### src/rtl/serializer_slot_scheduler.sv
// Time-division scheduler: one requester word per SLOT_CYCLES-clock slot into a shared serializer.
// Latency: word taken at the slot boundary appears on PAR_IN 1 clock later and holds for a full slot.
// Backpressure: REQ_READY is a one-hot strobe in the boundary cycle only; requesters hold VALID until accepted.
module serializer_slot_scheduler #(
    parameter int                NUM_REQ     = 4,
    parameter int                WORD_W      = 16,
    parameter int                SLOT_CYCLES = 16,
    parameter int                MAX_BURST   = 2,
    parameter logic [WORD_W-1:0] IDLE_WORD   = '0
) (
    input  logic                         CLK,
    input  logic                         RESET,
    inout  wire                          VPWR,
    inout  wire                          VGND,
    input  logic [NUM_REQ-1:0]           REQ_VALID,
    input  logic [NUM_REQ*WORD_W-1:0]    REQ_DATA,
    input  logic [NUM_REQ-1:0]           REQ_ENABLE,
    output logic [NUM_REQ-1:0]           REQ_READY,
    output logic [WORD_W-1:0]            PAR_IN,
    output logic                         SLOT_START,
    output logic                         GRANT_VALID,
    output logic [$clog2(NUM_REQ)-1:0]   GRANT_ID
);
    localparam int IDW = $clog2(NUM_REQ);
    localparam int CW  = $clog2(SLOT_CYCLES);
    localparam int BW  = $clog2(MAX_BURST + 1);

    typedef enum logic {IDLE, OWN} state_t;

    state_t               state_q, state_d;
    logic [CW-1:0]        slot_cnt;
    logic [BW-1:0]        burst_cnt, burst_d;
    logic [IDW-1:0]       rr_ptr, winner;
    logic                 win_vld;
    logic                 boundary;
    logic [NUM_REQ-1:0]   eligible;

    // Supply pins carry no logic in this model.
    wire unused_pwr_pins = VPWR ^ VGND;

    assign boundary = (slot_cnt == CW'(SLOT_CYCLES - 1));
    assign eligible = REQ_VALID & REQ_ENABLE;

    always_comb begin
        winner    = '0;
        win_vld   = 1'b0;
        burst_d   = '0;
        state_d   = state_q;
        REQ_READY = '0;
        if (boundary) begin
            if (state_q == OWN && eligible[GRANT_ID] && burst_cnt < BW'(MAX_BURST - 1)) begin
                winner  = GRANT_ID;
                win_vld = 1'b1;
                burst_d = burst_cnt + BW'(1);
            end else begin
                // Descending scan so the nearest index after rr_ptr is the last one written.
                for (int k = NUM_REQ; k >= 1; k--) begin
                    if (eligible[(int'(rr_ptr) + k) % NUM_REQ]) begin
                        winner  = IDW'((int'(rr_ptr) + k) % NUM_REQ);
                        win_vld = 1'b1;
                    end
                end
            end
            state_d = win_vld ? OWN : IDLE;
            if (win_vld) REQ_READY = NUM_REQ'(1) << winner;
        end
    end

    always_ff @(posedge CLK or negedge RESET) begin
        if (!RESET) state_q <= IDLE;
        else        state_q <= state_d;
    end

    always_ff @(posedge CLK or negedge RESET) begin
        if (!RESET) begin
            slot_cnt    <= '0;
            burst_cnt   <= '0;
            rr_ptr      <= IDW'(NUM_REQ - 1);
            PAR_IN      <= IDLE_WORD;
            SLOT_START  <= 1'b0;
            GRANT_VALID <= 1'b0;
            GRANT_ID    <= '0;
        end else begin
            slot_cnt   <= boundary ? '0 : slot_cnt + CW'(1);
            SLOT_START <= boundary;
            if (boundary) begin
                burst_cnt <= burst_d;
                if (win_vld) begin
                    PAR_IN      <= REQ_DATA[winner*WORD_W +: WORD_W];
                    GRANT_VALID <= 1'b1;
                    GRANT_ID    <= winner;
                    rr_ptr      <= winner;
                end else begin
                    PAR_IN      <= IDLE_WORD;
                    GRANT_VALID <= 1'b0;
                    GRANT_ID    <= '0;
                end
            end
        end
    end
endmodule

### config.mk
export PLATFORM = asap7
export DESIGN_NAME = serializer_slot_scheduler
export DESIGN_NICKNAME = d
export VERILOG_FILES = /design/src/rtl/serializer_slot_scheduler.sv
export SDC_FILE = /design/constraint.sdc
export NUM_CORES = 1
export LEC_CHECK = 0
export BUFFER_PORTS_ARGS = -buffer_cell BUFx4_ASAP7_75t_R
export CAP_MARGIN = 5
export CORE_MARGIN = 1.5
export CORE_UTILIZATION = 49
export CORNER = TC
export CTS_CLUSTER_DIAMETER = 50
export DETAILED_ROUTE_END_ITERATION = 10
export PLACE_DENSITY = 0.87
export SLEW_MARGIN = 15
export SYNTH_ARGS = -nofsm -noshare
export SYNTH_HDL_FRONTEND = slang
export SYNTH_SLANG_ARGS = --single-unit
### constraint.sdc
# times in ps, capacitances in fF
create_clock -name CLK -period 615 [get_ports CLK]
set_clock_uncertainty 5 [all_clocks]
set_input_delay 123 -clock CLK [delete_from_list [all_inputs] [get_ports CLK]]
set_output_delay 123 -clock CLK [all_outputs]
set_load 2 [all_outputs]
# Yosys cells after proc, flatten, opt, wreduce, memory -nomap -nowiden

Cells that the tools add are included.

Add/subtract/negate cells: 6
Shift-type cells: 2
Equal/unequal tests: 1
Mux-type cells: 36
$lt $le $gt $ge: 6
Reduce and logical (&&, ||, !) cells: 7
Bitwise logic cells: 5

Operators with widths:

| cell                  | count |
|---|---|
| $shiftx A64 B7 Y16    | 1 |
| $mux W1               | 18 |
| $mux W2               | 9 |
| $lt A3 B4 Y1 const B  | 4 |
| $mux W16              | 1 |
| $mux W4               | 3 |
| $bmux W1 S2           | 5 |
| $reduce_or A2 Y1      | 4 |
| $add A2 B1 Y2 const B | 3 |
| $add A2 B2 Y2 const B | 2 |
| $add A4 B1 Y4 const B | 1 |
| $and A1 B1 Y1 const A | 4 |
| $and A4 B4 Y4         | 1 |
| $eq A4 B4 Y1 const B  | 1 |
| $shl A1 B2 Y4 const A | 1 |
| $lt A2 B3 Y1 const B  | 1 |
| $logic_and A1 B1 Y1   | 2 |
| $lt A2 B1 Y1 const B  | 1 |
| $reduce_and A2 Y1     | 1 |

Word-level logic and storage cells: 71
Output and inout bits: 26
Register bits: 29

# Logic depth before layout (Yosys ltp)

Gate-level depths: netlist of run 1.

Depth in word-level cells: 15
Mapped depth: 9
Depth with buffers taken out: 6

# Worst setup path after synthesis of run 1

Ideal clock, no wire load.

Path kind: input -> output
Start: input port REQ_ENABLE[0]
End: output port REQ_READY[0]
Data arrival time: 312.1 ps
Setup slack: 174.9 ps
Cell stages on the path: 7
Path through: AND3x1 > AO211x2 > AND4x1 > AOI21x1 > BUFx3 > INVx1 > AND3x1

Longest elaborated chain between the ends: 13
Elaborated cells between the ends (all ways): 32

RTL lines:

| item                                        | RTL line | RTL |
|---|---|---|
| from (decl)                                 | 17       | `input logic [NUM_REQ-1:0] REQ_ENABLE,` |
| $and A4 B4 Y4 (*)                           | 42       | `assign eligible = REQ_VALID & REQ_ENABLE;` |
| $bmux W1 S2                                 | 58       | `if (eligible[(int'(rr_ptr) + k) % NUM_REQ]) begin` |
| $mux W1 (not written as such) (2 in series) | 58       |  |
| $mux W2 (4 in series)                       | 58       |  |
| $mux W2                                     | 51       | `if (state_q == OWN && eligible[GRANT_ID] && burst_cnt < BW'(MAX_BURST - 1)) begin` |
| $mux W2                                     | 50       | `if (boundary) begin` |
| $shl A1 B2 Y4                               | 65       | `if (win_vld) REQ_READY = NUM_REQ'(1) << winner;` |
| $mux W4 (*)                                 | 65       |  |
| $mux W4 (*)                                 | 50       |  |
| to (decl)                                   | 18       | `output logic [NUM_REQ-1:0] REQ_READY,` |

Mark *: on every way between the ends. The rest lies on a longest branch, timed or not. The select of a mux whose other input is x is not followed.

# Worst setup path in the final report of run 1

Start: register slot_cnt[0]
End: output port REQ_READY[2]

Longest elaborated chain between the ends: 2

RTL lines:

| item                   | RTL line | RTL |
|---|---|---|
| from (decl)            | 31       | `logic [CW-1:0] slot_cnt;` |
| from (signal assigned) | 84       | `slot_cnt <= boundary ? '0 : slot_cnt + CW'(1);` |
| $eq A4 B4 Y1           | 41       | `assign boundary = (slot_cnt == CW'(SLOT_CYCLES - 1));` |
| $mux W4                | 50       |  |

No other way between the ends.

==> impl_metrics.yaml, run 1 <==
power_and_ir_drop:
  ir_drop_mv: 1.350
  total_leakage_power_nw: 30.65
  p_per_area_nw_per_um2: 5095
setup_path:
  worstSetupPathType: "reg2out"
  worst_path_most_repeated_cell: "AO31x2"
  r2r-start: "slot_cnt[0]"
  crit_slowest_cell: "DFFASRHQNx1"
  cpPeakStageDelay_ps: 80
  cp-start-kind: "flop"
  reg2regPathDepth: 6
  cp.arrival_ps: 382
  cp.required_ps: 487
  end_kind: "output port"
  reg2reg_to: "PAR_IN[10]"
  reg2reg_slack_ps: 223
  crit_fanout: 23
  path_cells: "OR3x1, OR2x2, AO31x2, AO31x2, NOR2x1, BUFx4"
timing:
  fmax_mhz: 1960
  timing.final.hold_violations: 0
  relSlewSlack: 0.6598
  layout_setup_ws_ps: 104.7
  tightestPinTransition_ps: 108.9
  unconstrained_endpoints: 2
  fin_crit_sh: 0.8298
  finalSetupViolCount: 0
  tns_ps: 0
  layout_min_cycle_time_ps: 510.3
  rsz0062_at_grt: "no"
  maxSlewViolCount: 0
drt:
  firstDrtPassIters: 2
  vias: 2519
  wl_per_cell_um: 1.954
  vias_per_cell: 6.442
  ant_nets: 0
  dr.first_iter.drc_count: 66
  drc: 0
  totalWireLength_um: 764
grt:
  grt_first_pass_wirelength_mm: 1.155
  grt.overflow.total: 0
  grt_pass1_vias: 2425
  grt_max_degree: 35
  track_usage: 0.07909
die:
  fp-row-count: 28
  die_w_um: 10.82
  io_pins: 100
  start_util: 0.5092
  die_h_um: 10.82
  die_area_um2: 117.0
  core_region_area_um2: 58.79
synthesis:
  ys_seq_elements: 28
  async_flop_share: 1.000
  ys.flop_type: "DFFASRHQNx1"
  syn_area_per_cell_um2: 0.1373
  yosys_warnings: 1
  netlist_instances: 218
  syn_area_um2: 29.93
  synth.distinct_cells: 29
  ys_seq_area_frac: 0.3546
hold_path:
  hold_path_startpoint: "slot_cnt[0]"
  whs_endpoint: "slot_cnt[0]"
  hold_path.class: "reg2reg"
  hold_depth: 0
clock_tree:
  clk_pin_slew_worst_paths_ps: 47
  cts_root_buf: "BUFx2"
  cts_buffer_depth: 2
  ctsResizeCount: 0
  cts_hold_buf: 0
  htreeDepth: 1
  cts_sinks: 28
  cts_setup_buffers: 0
  insertion_delay_ps: 53
  numCtsBuffers: 3
  cts_tree: "built"
final_layout:
  area_growth_pct: 40.18
  fill_cells: 331
  fin_nets: 412
  drive_above_1_share: 0.4358
  final_util: 0.7138
  n_antenna_cell: 0
run_status:
  status: "finished clean"
placed_design:
  dp_hpwl_um: 600.2
  io_buffers: 97
  finalWeightedCongestion: 0.5151
  pre_cts_slack_ps: 123.4
run:
  cap_violations: 0
==> synthesized netlist by cell type, types with 2 or more instances <==
cell          n  share of area
OA21x2        5          0.017
AO221x2       4          0.021
INVx2         2         0.0039
INVx1        56          0.082
AND4x1        2         0.0068
NOR2x1        2         0.0058
AO22x1       17          0.075
XOR2x2        2          0.011
BUFx3         4          0.012
BUFx2         6          0.015
AO21x1        5          0.015
OAI21x1       5          0.019
OR2x2         2         0.0058
AO221x1      12          0.058
BUFx6f        3          0.015
NAND2x1       5          0.015
NAND3x1       2          0.011
AOI221x1     16           0.11
AND2x2       21          0.061
OR3x1         2         0.0058
AO31x2        3          0.023
AND3x1        6          0.018
DFFASRHQNx1  28           0.35
AO211x2       3          0.023
==> power by group <==
group / switching (mW) / leakage (nW) / total [mW] / internal (mW)
clock network: 0.0164 / 0.443 / 0.0270 / 0.0105
logic: 0.0509 / 25.4 / 0.108 / 0.0567
registers: 0.00986 / 4.78 / 0.0792 / 0.0693
==> worst max-delay path, delay by kind of cell (launching register included) <==
kind	cells	cell delay, ps
flip-flops	1	80
AND/OR/NAND/NOR	3	105
AO/OA/AOI/OAI	2	107
buffers and inverters	1	33
==> flip-flops by register name, indices dropped and copies added, names as in the netlist <==
signal and cells:
state_q 1, burst_cnt 1, GRANT_ID 2, slot_cnt 4
GRANT_VALID 1, PAR_IN 16, SLOT_START 1, rr_ptr 2
==> layout by cell type, fill, tap and decap left out, types with 4 or more instances in the layout <==
master | Yosys | layout
AND2x2 | 21 | 21
AOI221x1 | 16 | 16
AO21x1 | 5 | 5
AO221x2 | 4 | 4
AO22x1 | 17 | 17
INVx1 | 56 | 56
TIEHIx1 | 1 | 28
OA21x2 | 5 | 5
AO221x1 | 12 | 12
AND3x1 | 6 | 6
NAND2x1 | 5 | 5
OAI21x1 | 5 | 5
DFFASRHQNx1 | 28 | 28
BUFx4 | 0 | 97
==> through the flow <==
step | cells | hold WS, ps | cell area, um^2 | total power [mW]
global placement | 387 | 51.52 | 41.57 | 0.1878
floorplan | 245 | 50.10 | 31.11 | 0.1450
detailed placement | 387 | 52.51 | 41.57 | 0.1893
global route | 391 | 54.29 | 41.96 | 0.2216
CTS | 391 | 52.86 | 41.96 | 0.2147
finish | 391 | 52.94 | 41.96 | 0.2138
==> final cells by class <==
type | count | area [um^2] | area share
tap | 56 | 1.633 | 0.03892
tie | 28 | 1.225 | 0.02919
sequential | 28 | 10.61 | 0.2530
clock buffer | 4 | 0.3937 | 0.009382
inverter | 58 | 2.566 | 0.06115
timing repair buffer | 100 | 10.16 | 0.2422
multi-input combinational | 117 | 15.37 | 0.3662
==> worst max path at each step <==
stage,start,endpoint,slack (ps),cells past startpoint
floorplan,REQ_ENABLE[0],REQ_READY[0],175,7
global placement,REQ_VALID[1],REQ_READY[2],129,7
CTS,slot_cnt[0],REQ_READY[2],103,6
global route,slot_cnt[0],REQ_READY[2],91,6
finish,slot_cnt[0],REQ_READY[2],105,6
detailed placement,REQ_VALID[1],REQ_READY[2],123,7
==> per-layer routing <==
layer | up-vias | global-route usage | wire, um
M1 | 963 | - | -
M2 | 1305 | 0.1685 | 271
M3 | 194 | 0.1503 | 338
M4 | 57 | 0.02658 | 86
M5 | 0 | 0.04290 | 68
M6 | 0 | 0 | 0
M7 | - | 0 | 0
==> logic make-up (layout without fill, tap and decap cells) <==
family	count (synthesis)	count (layout)	share of synthesized area
AND/OR/NAND/NOR	42	42	0.1286
XOR/XNOR	2	2	0.01072
buffers and inverters	72	162	0.1305
flip-flops	28	28	0.3546
AO/OA/AOI/OAI	73	73	0.3741
other	1	28	0.001461
No activity file was read; power rests on OpenSTA's default activity.
==> run 2, diff against run 1 <==
ABC_AREA = 1   (was default)
CORE_UTILIZATION = 48   (was 49)
PLACE_DENSITY = 0.85   (was 0.87)
clock period = 460 ps   (was 615 ps; I/O delays follow)
==> run 2 against run 1 <==
Total power grew to 2.7 times the previous value. Global-route usage is 0.36 points lower. Non-clock buffer count is 28 higher. Sequential share of layout area is 5.6 points lower.
==> impl_metrics.yaml, run 2 <==
timing:
  timing.final.hold_violations: 0
  rsz0062_at_grt: "yes"
  tightestPinTransition_ps: 132.5
  layout_min_cycle_time_ps: 450.3
  unconstrained_endpoints: 2
  tns_ps: 0
  finalSetupViolCount: 0
  fin_crit_sh: 0.9789
  relSlewSlack: 0.5860
  maxSlewViolCount: 0
  fmax_mhz: 2221
  layout_setup_ws_ps: 9.725
placed_design:
  dp_hpwl_um: 730.8
  finalWeightedCongestion: 0.5441
  io_buffers: 97
  place_area_um2: 51.06
  pre_cts_slack_ps: 22.31
synthesis:
  synth_top_area_share: 0.2689
  yosysTopAreaCell: "DFFASRHQNx1"
  async_flop_share: 1.000
  synth_common_cells: "AOI21x1 (56), INVx1 (47), OAI21x1 (46)"
  netlist_instances: 321
  syn_area_per_cell_um2: 0.1230
  syn_area_um2: 39.47
  synth_area_leaders: "DFFASRHQNx1 (27%), AOI21x1 (17%), OAI21x1 (14%), NOR2x1 (8.0%), NAND2x1 (6.0%)"
  post-synth-top-count-cell: "AOI21x1"
  yosys_warnings: 1
  ys_seq_elements: 28
  synth.distinct_cells: 28
  ys_seq_area_frac: 0.2689
  ys.flop_type: "DFFASRHQNx1"
setup_path:
  crit_slowest_cell: "DFFASRHQNx1"
  end_kind: "output port"
  worstSetupPathType: "reg2out"
  cpPeakStageDelay_ps: 75
  crit_fanout: 5
  reg2reg_slack_ps: 61
  r2r-start: "rr_ptr[0]"
  cp.arrival_ps: 353
  reg2regPathDepth: 12
  path_cells: "BUFx10, XOR2x1, AOI21x1, NOR2x1, OAI21x1, OAI21x1, AOI21x1, AND3x1, BUFx4f"
  critPathLaunch: "rr_ptr[0]"
  cp-start-kind: "flop"
  cp.required_ps: 363
clock_tree:
  htreeDepth: 1
  cts_tree: "built"
  cts_hold_buf: 0
  cts_buffer_depth: 2
  insertion_delay_ps: 55
  clk_pin_slew_worst_paths_ps: 51
  cts_root_buf: "BUFx2"
  numCtsBuffers: 3
  cts_sinks: 28
drt:
  totalWireLength_um: 908
  vias: 3231
  ant_nets: 0
  firstDrtPassIters: 2
  route.layer.m2.wl_um: 298
  dr.first_iter.drc_count: 61
  route.m3.wl_um: 440
  drc: 0
  wl_per_cell_um: 1.723
  m4_length_um: 108
  vias_per_cell: 6.131
final_layout:
  final_util: 0.6714
  stdcell_area_um2: 53.95
  largestRegisters: "PAR_IN (16), slot_cnt (4)"
  n_antenna_cell: 0
  mostFrequentLayoutCell: "BUFx4"
  drive_above_1_share: 0.3492
  fin_nets: 538
  largest_reg_flops: 16
  area_growth_pct: 36.68
  layout_common_cells: "BUFx4 (93), AOI21x1 (56), INVx1 (47)"
  top_register: "PAR_IN"
power_and_ir_drop:
  ir_drop_mv: 3.731
  total_leakage_power_nw: 44.00
  p_per_area_nw_per_um2: 10510
run:
  cap_violations: 0
die:
  io_pins: 100
  die_area_um2: 145.6
  die_h_um: 12.07
  fp-row-count: 33
  core_region_area_um2: 80.35
  die_w_um: 12.07
  start_util: 0.4912
grt:
  grt_max_degree: 39
  grt.overflow.total: 0
  track_usage: 0.07546
  grt_pass1_vias: 3088
  grt_first_pass_wirelength_mm: 1.474
hold_path:
  hold_path.class: "in2async"
run_status:
  status: "finished clean"
## run 2: cell types whose count changed after synthesis, moves of 5 or more
cell      delta
AND2x2      -17
AO21x1      +18
AO221x1     -12
AO22x1      -17
AOI21x1     +55
AOI221x1    -16
INVx1        -9
NAND2x1     +22
NOR2x1      +34
NOR2x2       +8
OA21x2       -5
OAI21x1     +41
## run 2: worst paths after layout
path                                 to
max reg2reg                  PAR_IN[12]
max in group asynchronous     rr_ptr[1]
min in group CLK            slot_cnt[0]
min reg2reg                 slot_cnt[0]
min                           PAR_IN[7]
max                        REQ_READY[0]
## run 2: area by class of cell
| cell class | instances | area [um^2] |
|---|---|---|
| inverters | 51 | 2.420 |
| flip-flops and latches | 28 | 10.61 |
| multi-input cells | 222 | 24.39 |
| tie cells | 28 | 1.225 |
| fillers | 407 | 26.40 |
| clock buffers | 3 | 0.2187 |
| well taps | 66 | 1.925 |
| clock inverters | 1 | 0.07290 |
| repair buffers | 128 | 13.08 |
## run 2: metal layers
metal | track usage | vias to the layer above | share of wire
M1 | - | 1281 | -
M2 | 0.1469 | 1677 | 0.33
M3 | 0.1529 | 205 | 0.48
M4 | 0.04027 | 68 | 0.12
M5 | 0.02867 | 0 | 0.066
M6 | 0 | 0 | 0
M7 | 0 | - | 0
## run 2: where the power goes
| group | switching [mW] | total [mW] | leakage (nW) | internal, mW |
|---|---|---|---|---|
| clock network | 0.0221 | 0.0298 | 0.281 | 0.00776 |
| registers | 0.0112 | 0.111 | 4.73 | 0.0998 |
| logic | 0.247 | 0.426 | 39.0 | 0.179 |
| total | 0.281 | 0.567 | 44.0 | 0.286 |
## run 2: cells by family after synthesis
logic type / count (synthesis) / synth area share
compound gates: 127 / 0.3591
simple gates: 90 / 0.2305
buf+inv: 70 / 0.1197
flops: 28 / 0.2689
xor+xnor: 5 / 0.02069
other cells: 1 / 0.001108
## run 2: repair_timing
item                                    4_1_cts  5_1_grt
pin swaps                                     5       19
setup buffers                                11       10
endpoints found under the setup margin        4        4
resized for setup                             1       12
cloned                                        1        0
## run 2: worst max-delay path, delay by kind of cell, from the launching register on
| family | cells | cell delay, ps |
|---|---|---|
| AO/OA/AOI/OAI | 4 | 78 |
| buffers and inverters | 2 | 54 |
| AND/OR/NAND/NOR | 2 | 54 |
| XOR/XNOR | 1 | 35 |
| flip-flops | 1 | 75 |
## run 2: stage by stage
stage                     instances  hold WS (ps)  power [mW]
final                           527         31.87      0.5668
after global routing            527         31.16      0.5899
after CTS                       518         34.46      0.5416
after detailed placement        502         48.16      0.4834
after global placement          502         47.23      0.4789
after floorplan                 348         46.01      0.4191
==> run 3, diff against run 2 <==
ABC_AREA = 0   (was 1)
CORE_UTILIZATION = 45   (was 48)
CTS_CLUSTER_SIZE = 25   (was default)
==> run 3 against run 2 <==
Final area down 22%. Register-to-register slack better by 25 ps. Via count down 22%. Non-clock buffer count down 25. Critical path type unchanged. Critical endpoint is now REQ_READY[1]. Largest cell class unchanged. Highest routed layer unchanged.
==> impl_metrics.yaml, run 3 (synthesis gave the netlist of run 1 again) <==
clock_tree:
  cts_tree: "built"
  insertion_delay_ps: 50
  numCtsBuffers: 3
  cts_hold_buf: 0
  cts_sinks: 28
  clk_pin_slew_worst_paths_ps: 42
  cts_root_buf: "BUFx2"
  htreeDepth: 1
  ctsResizeCount: 0
  cts_buffer_depth: 2
  cts_setup_buffers: 0
setup_path:
  crit_cells: 7
  crit_slowest_cell: "DFFASRHQNx1"
  cpPeakStageDelay_ps: 87
  cp-endpoint: "REQ_READY[1]"
  end_kind: "output port"
  cp.required_ps: 363
  critPathLaunch: "GRANT_ID[0]"
  worst-path-buf-inv: 1
  cp-start-kind: "flop"
  critPathTopFamily: "simple AND/OR/NAND/NOR gates"
  worstSetupPathType: "reg2out"
  path_cells: "AND3x1, AO211x2, NAND3x1, AND3x1, AO21x1, AND3x1, BUFx4"
  r2r-start: "GRANT_ID[0]"
  cp.arrival_ps: 335
  crit_fanout: 5
  reg2regPathDepth: 7
  worst_path_most_repeated_cell: "AND3x1"
  reg2reg_to: "PAR_IN[15]"
  reg2reg_slack_ps: 86
placed_design:
  dp_hpwl_um: 601.9
  finalWeightedCongestion: 0.5034
  io_buffers: 97
drt:
  firstDrtPassIters: 3
  wl_per_cell_um: 1.909
  vias: 2521
  vias_per_cell: 6.382
  ant_nets: 0
  totalWireLength_um: 754
  dr.first_iter.drc_count: 80
  drc: 0
timing:
  finalSetupViolCount: 0
  fmax_mhz: 2315
  unconstrained_endpoints: 2
  maxSlewViolCount: 0
  relSlewSlack: 0.6612
  timing.final.hold_violations: 0
  tns_ps: 0
  rsz0062_at_grt: "no"
  layout_min_cycle_time_ps: 431.9
  tightestPinTransition_ps: 108.4
  fin_crit_sh: 0.9390
final_layout:
  largest_reg_flops: 16
  final_util: 0.6639
  seqCellArea_um2: 10.61
  fill_cells: 358
  drive_above_1_share: 0.4392
  largestRegisters: "PAR_IN (16), slot_cnt (4)"
  top_register: "PAR_IN"
  multi_input_area_um2: 15.37
  layout_common_cells: "BUFx4 (97), INVx1 (56), DFFASRHQNx1 (28), TIEHIx1 (28), AND2x2 (21)"
  n_antenna_cell: 0
  mostFrequentLayoutCell: "BUFx4"
  fin_nets: 415
  area_growth_pct: 40.67
grt:
  grt_max_degree: 35
  grt.overflow.total: 0
  track_usage: 0.07310
  grt_pass1_vias: 2353
  grt_first_pass_wirelength_mm: 1.174
die:
  core_region_area_um2: 63.42
  fp-row-count: 29
  io_pins: 100
  die_w_um: 11.16
  die_h_um: 11.16
  start_util: 0.4720
  die_area_um2: 124.4
power_and_ir_drop:
  p_per_area_nw_per_um2: 6590
  p_seq_frac: 0.381
  ir_drop_mv: 1.527
  internal-power_uw: 176.9
  p_clk_frac: 0.094
  total_leakage_power_nw: 30.93
  power_frac_comb: 0.524
  p_sw_frac: 0.3624
  p_sw_uw: 100.6
run:
  cap_violations: 0
run_status:
  status: "finished clean"
hold_path:
  hold_path.class: "in2async"
==> run 3: cell count changes in the layout (fill, tap and decap cells not counted), moves of 5 or more <==
cell / before / now
OA21x2: 0 / 5
NOR2x1: 33 / 2
INVx1: 47 / 56
AO21x1: 23 / 5
AOI221x1: 0 / 16
NOR2x2: 11 / 0
OAI21x1: 46 / 5
AO221x1: 0 / 12
BUFx3: 27 / 6
AOI21x1: 56 / 1
AO22x1: 0 / 17
AND2x2: 4 / 21
NAND2x1: 27 / 5
==> run 3: how the worst min path moves through the flow <==
stage	start	end	slack, ps	depth (start not counted)
2_1_floorplan	slot_cnt[0]	slot_cnt[0]	50	0
3_3_place_gp	slot_cnt[0]	slot_cnt[0]	52	0
3_5_place_dp	slot_cnt[0]	slot_cnt[0]	52	0
4_1_cts	RESET	PAR_IN[12]	38	1
5_1_grt	RESET	PAR_IN[11]	35	1
6_report	RESET	PAR_IN[12]	38	1
==> run 3: final cells by class <==
cell class,count,area share
Timing Repair Buffer,103,0.2476
Sequential cell,28,0.2521
Tie cell,28,0.02909
Clock buffer,3,0.005194
Multi-Input combinational cell,117,0.3650
Tap cell,58,0.04017
Inverter,58,0.06094
==> run 3: worst register-to-register path: stages, from the launching register on <==
cell and delay (ps):
DFFASRHQNx1 87, AND3x1 30, AO211x2 29, NAND3x1 31
AO211x2 43, BUFx3 49, AO22x1 58, AO221x1 27
==> run 3: power by group through the flow <==
stage          sequential, mW  clock [mW]  combinational (mW)
2_1_floorplan           0.105           0              0.0890
6_report                0.106      0.0261               0.146
3_3_place_gp            0.108           0               0.145
5_1_grt                 0.107      0.0290               0.153
3_5_place_dp            0.108           0               0.146
4_1_cts                 0.106      0.0270               0.147
==> run 3: routing by layer <==
layer,part of all wire,wire length (um),global-route usage
M7,0,0,0
M6,0,0,0
M5,0.085,64,0.03722
M4,0.11,86,0.02695
M3,0.45,341,0.1359
M2,0.35,262,0.1585
==> run 3: through the flow <==
step | hold WS (ps) | cell area [um^2] | total power, mW | setup slack [ps] | std cells
global placement | 52.32 | 41.89 | 0.2528 | 54.88 | 392
global route | 34.96 | 42.11 | 0.2887 | 16.69 | 395
finish | 38.06 | 42.11 | 0.2775 | 28.08 | 395
detailed placement | 52.30 | 41.89 | 0.2546 | 52.84 | 392
floorplan | 50.10 | 31.11 | 0.1938 | 81.89 | 245
CTS | 38.34 | 42.11 | 0.2795 | 26.58 | 395
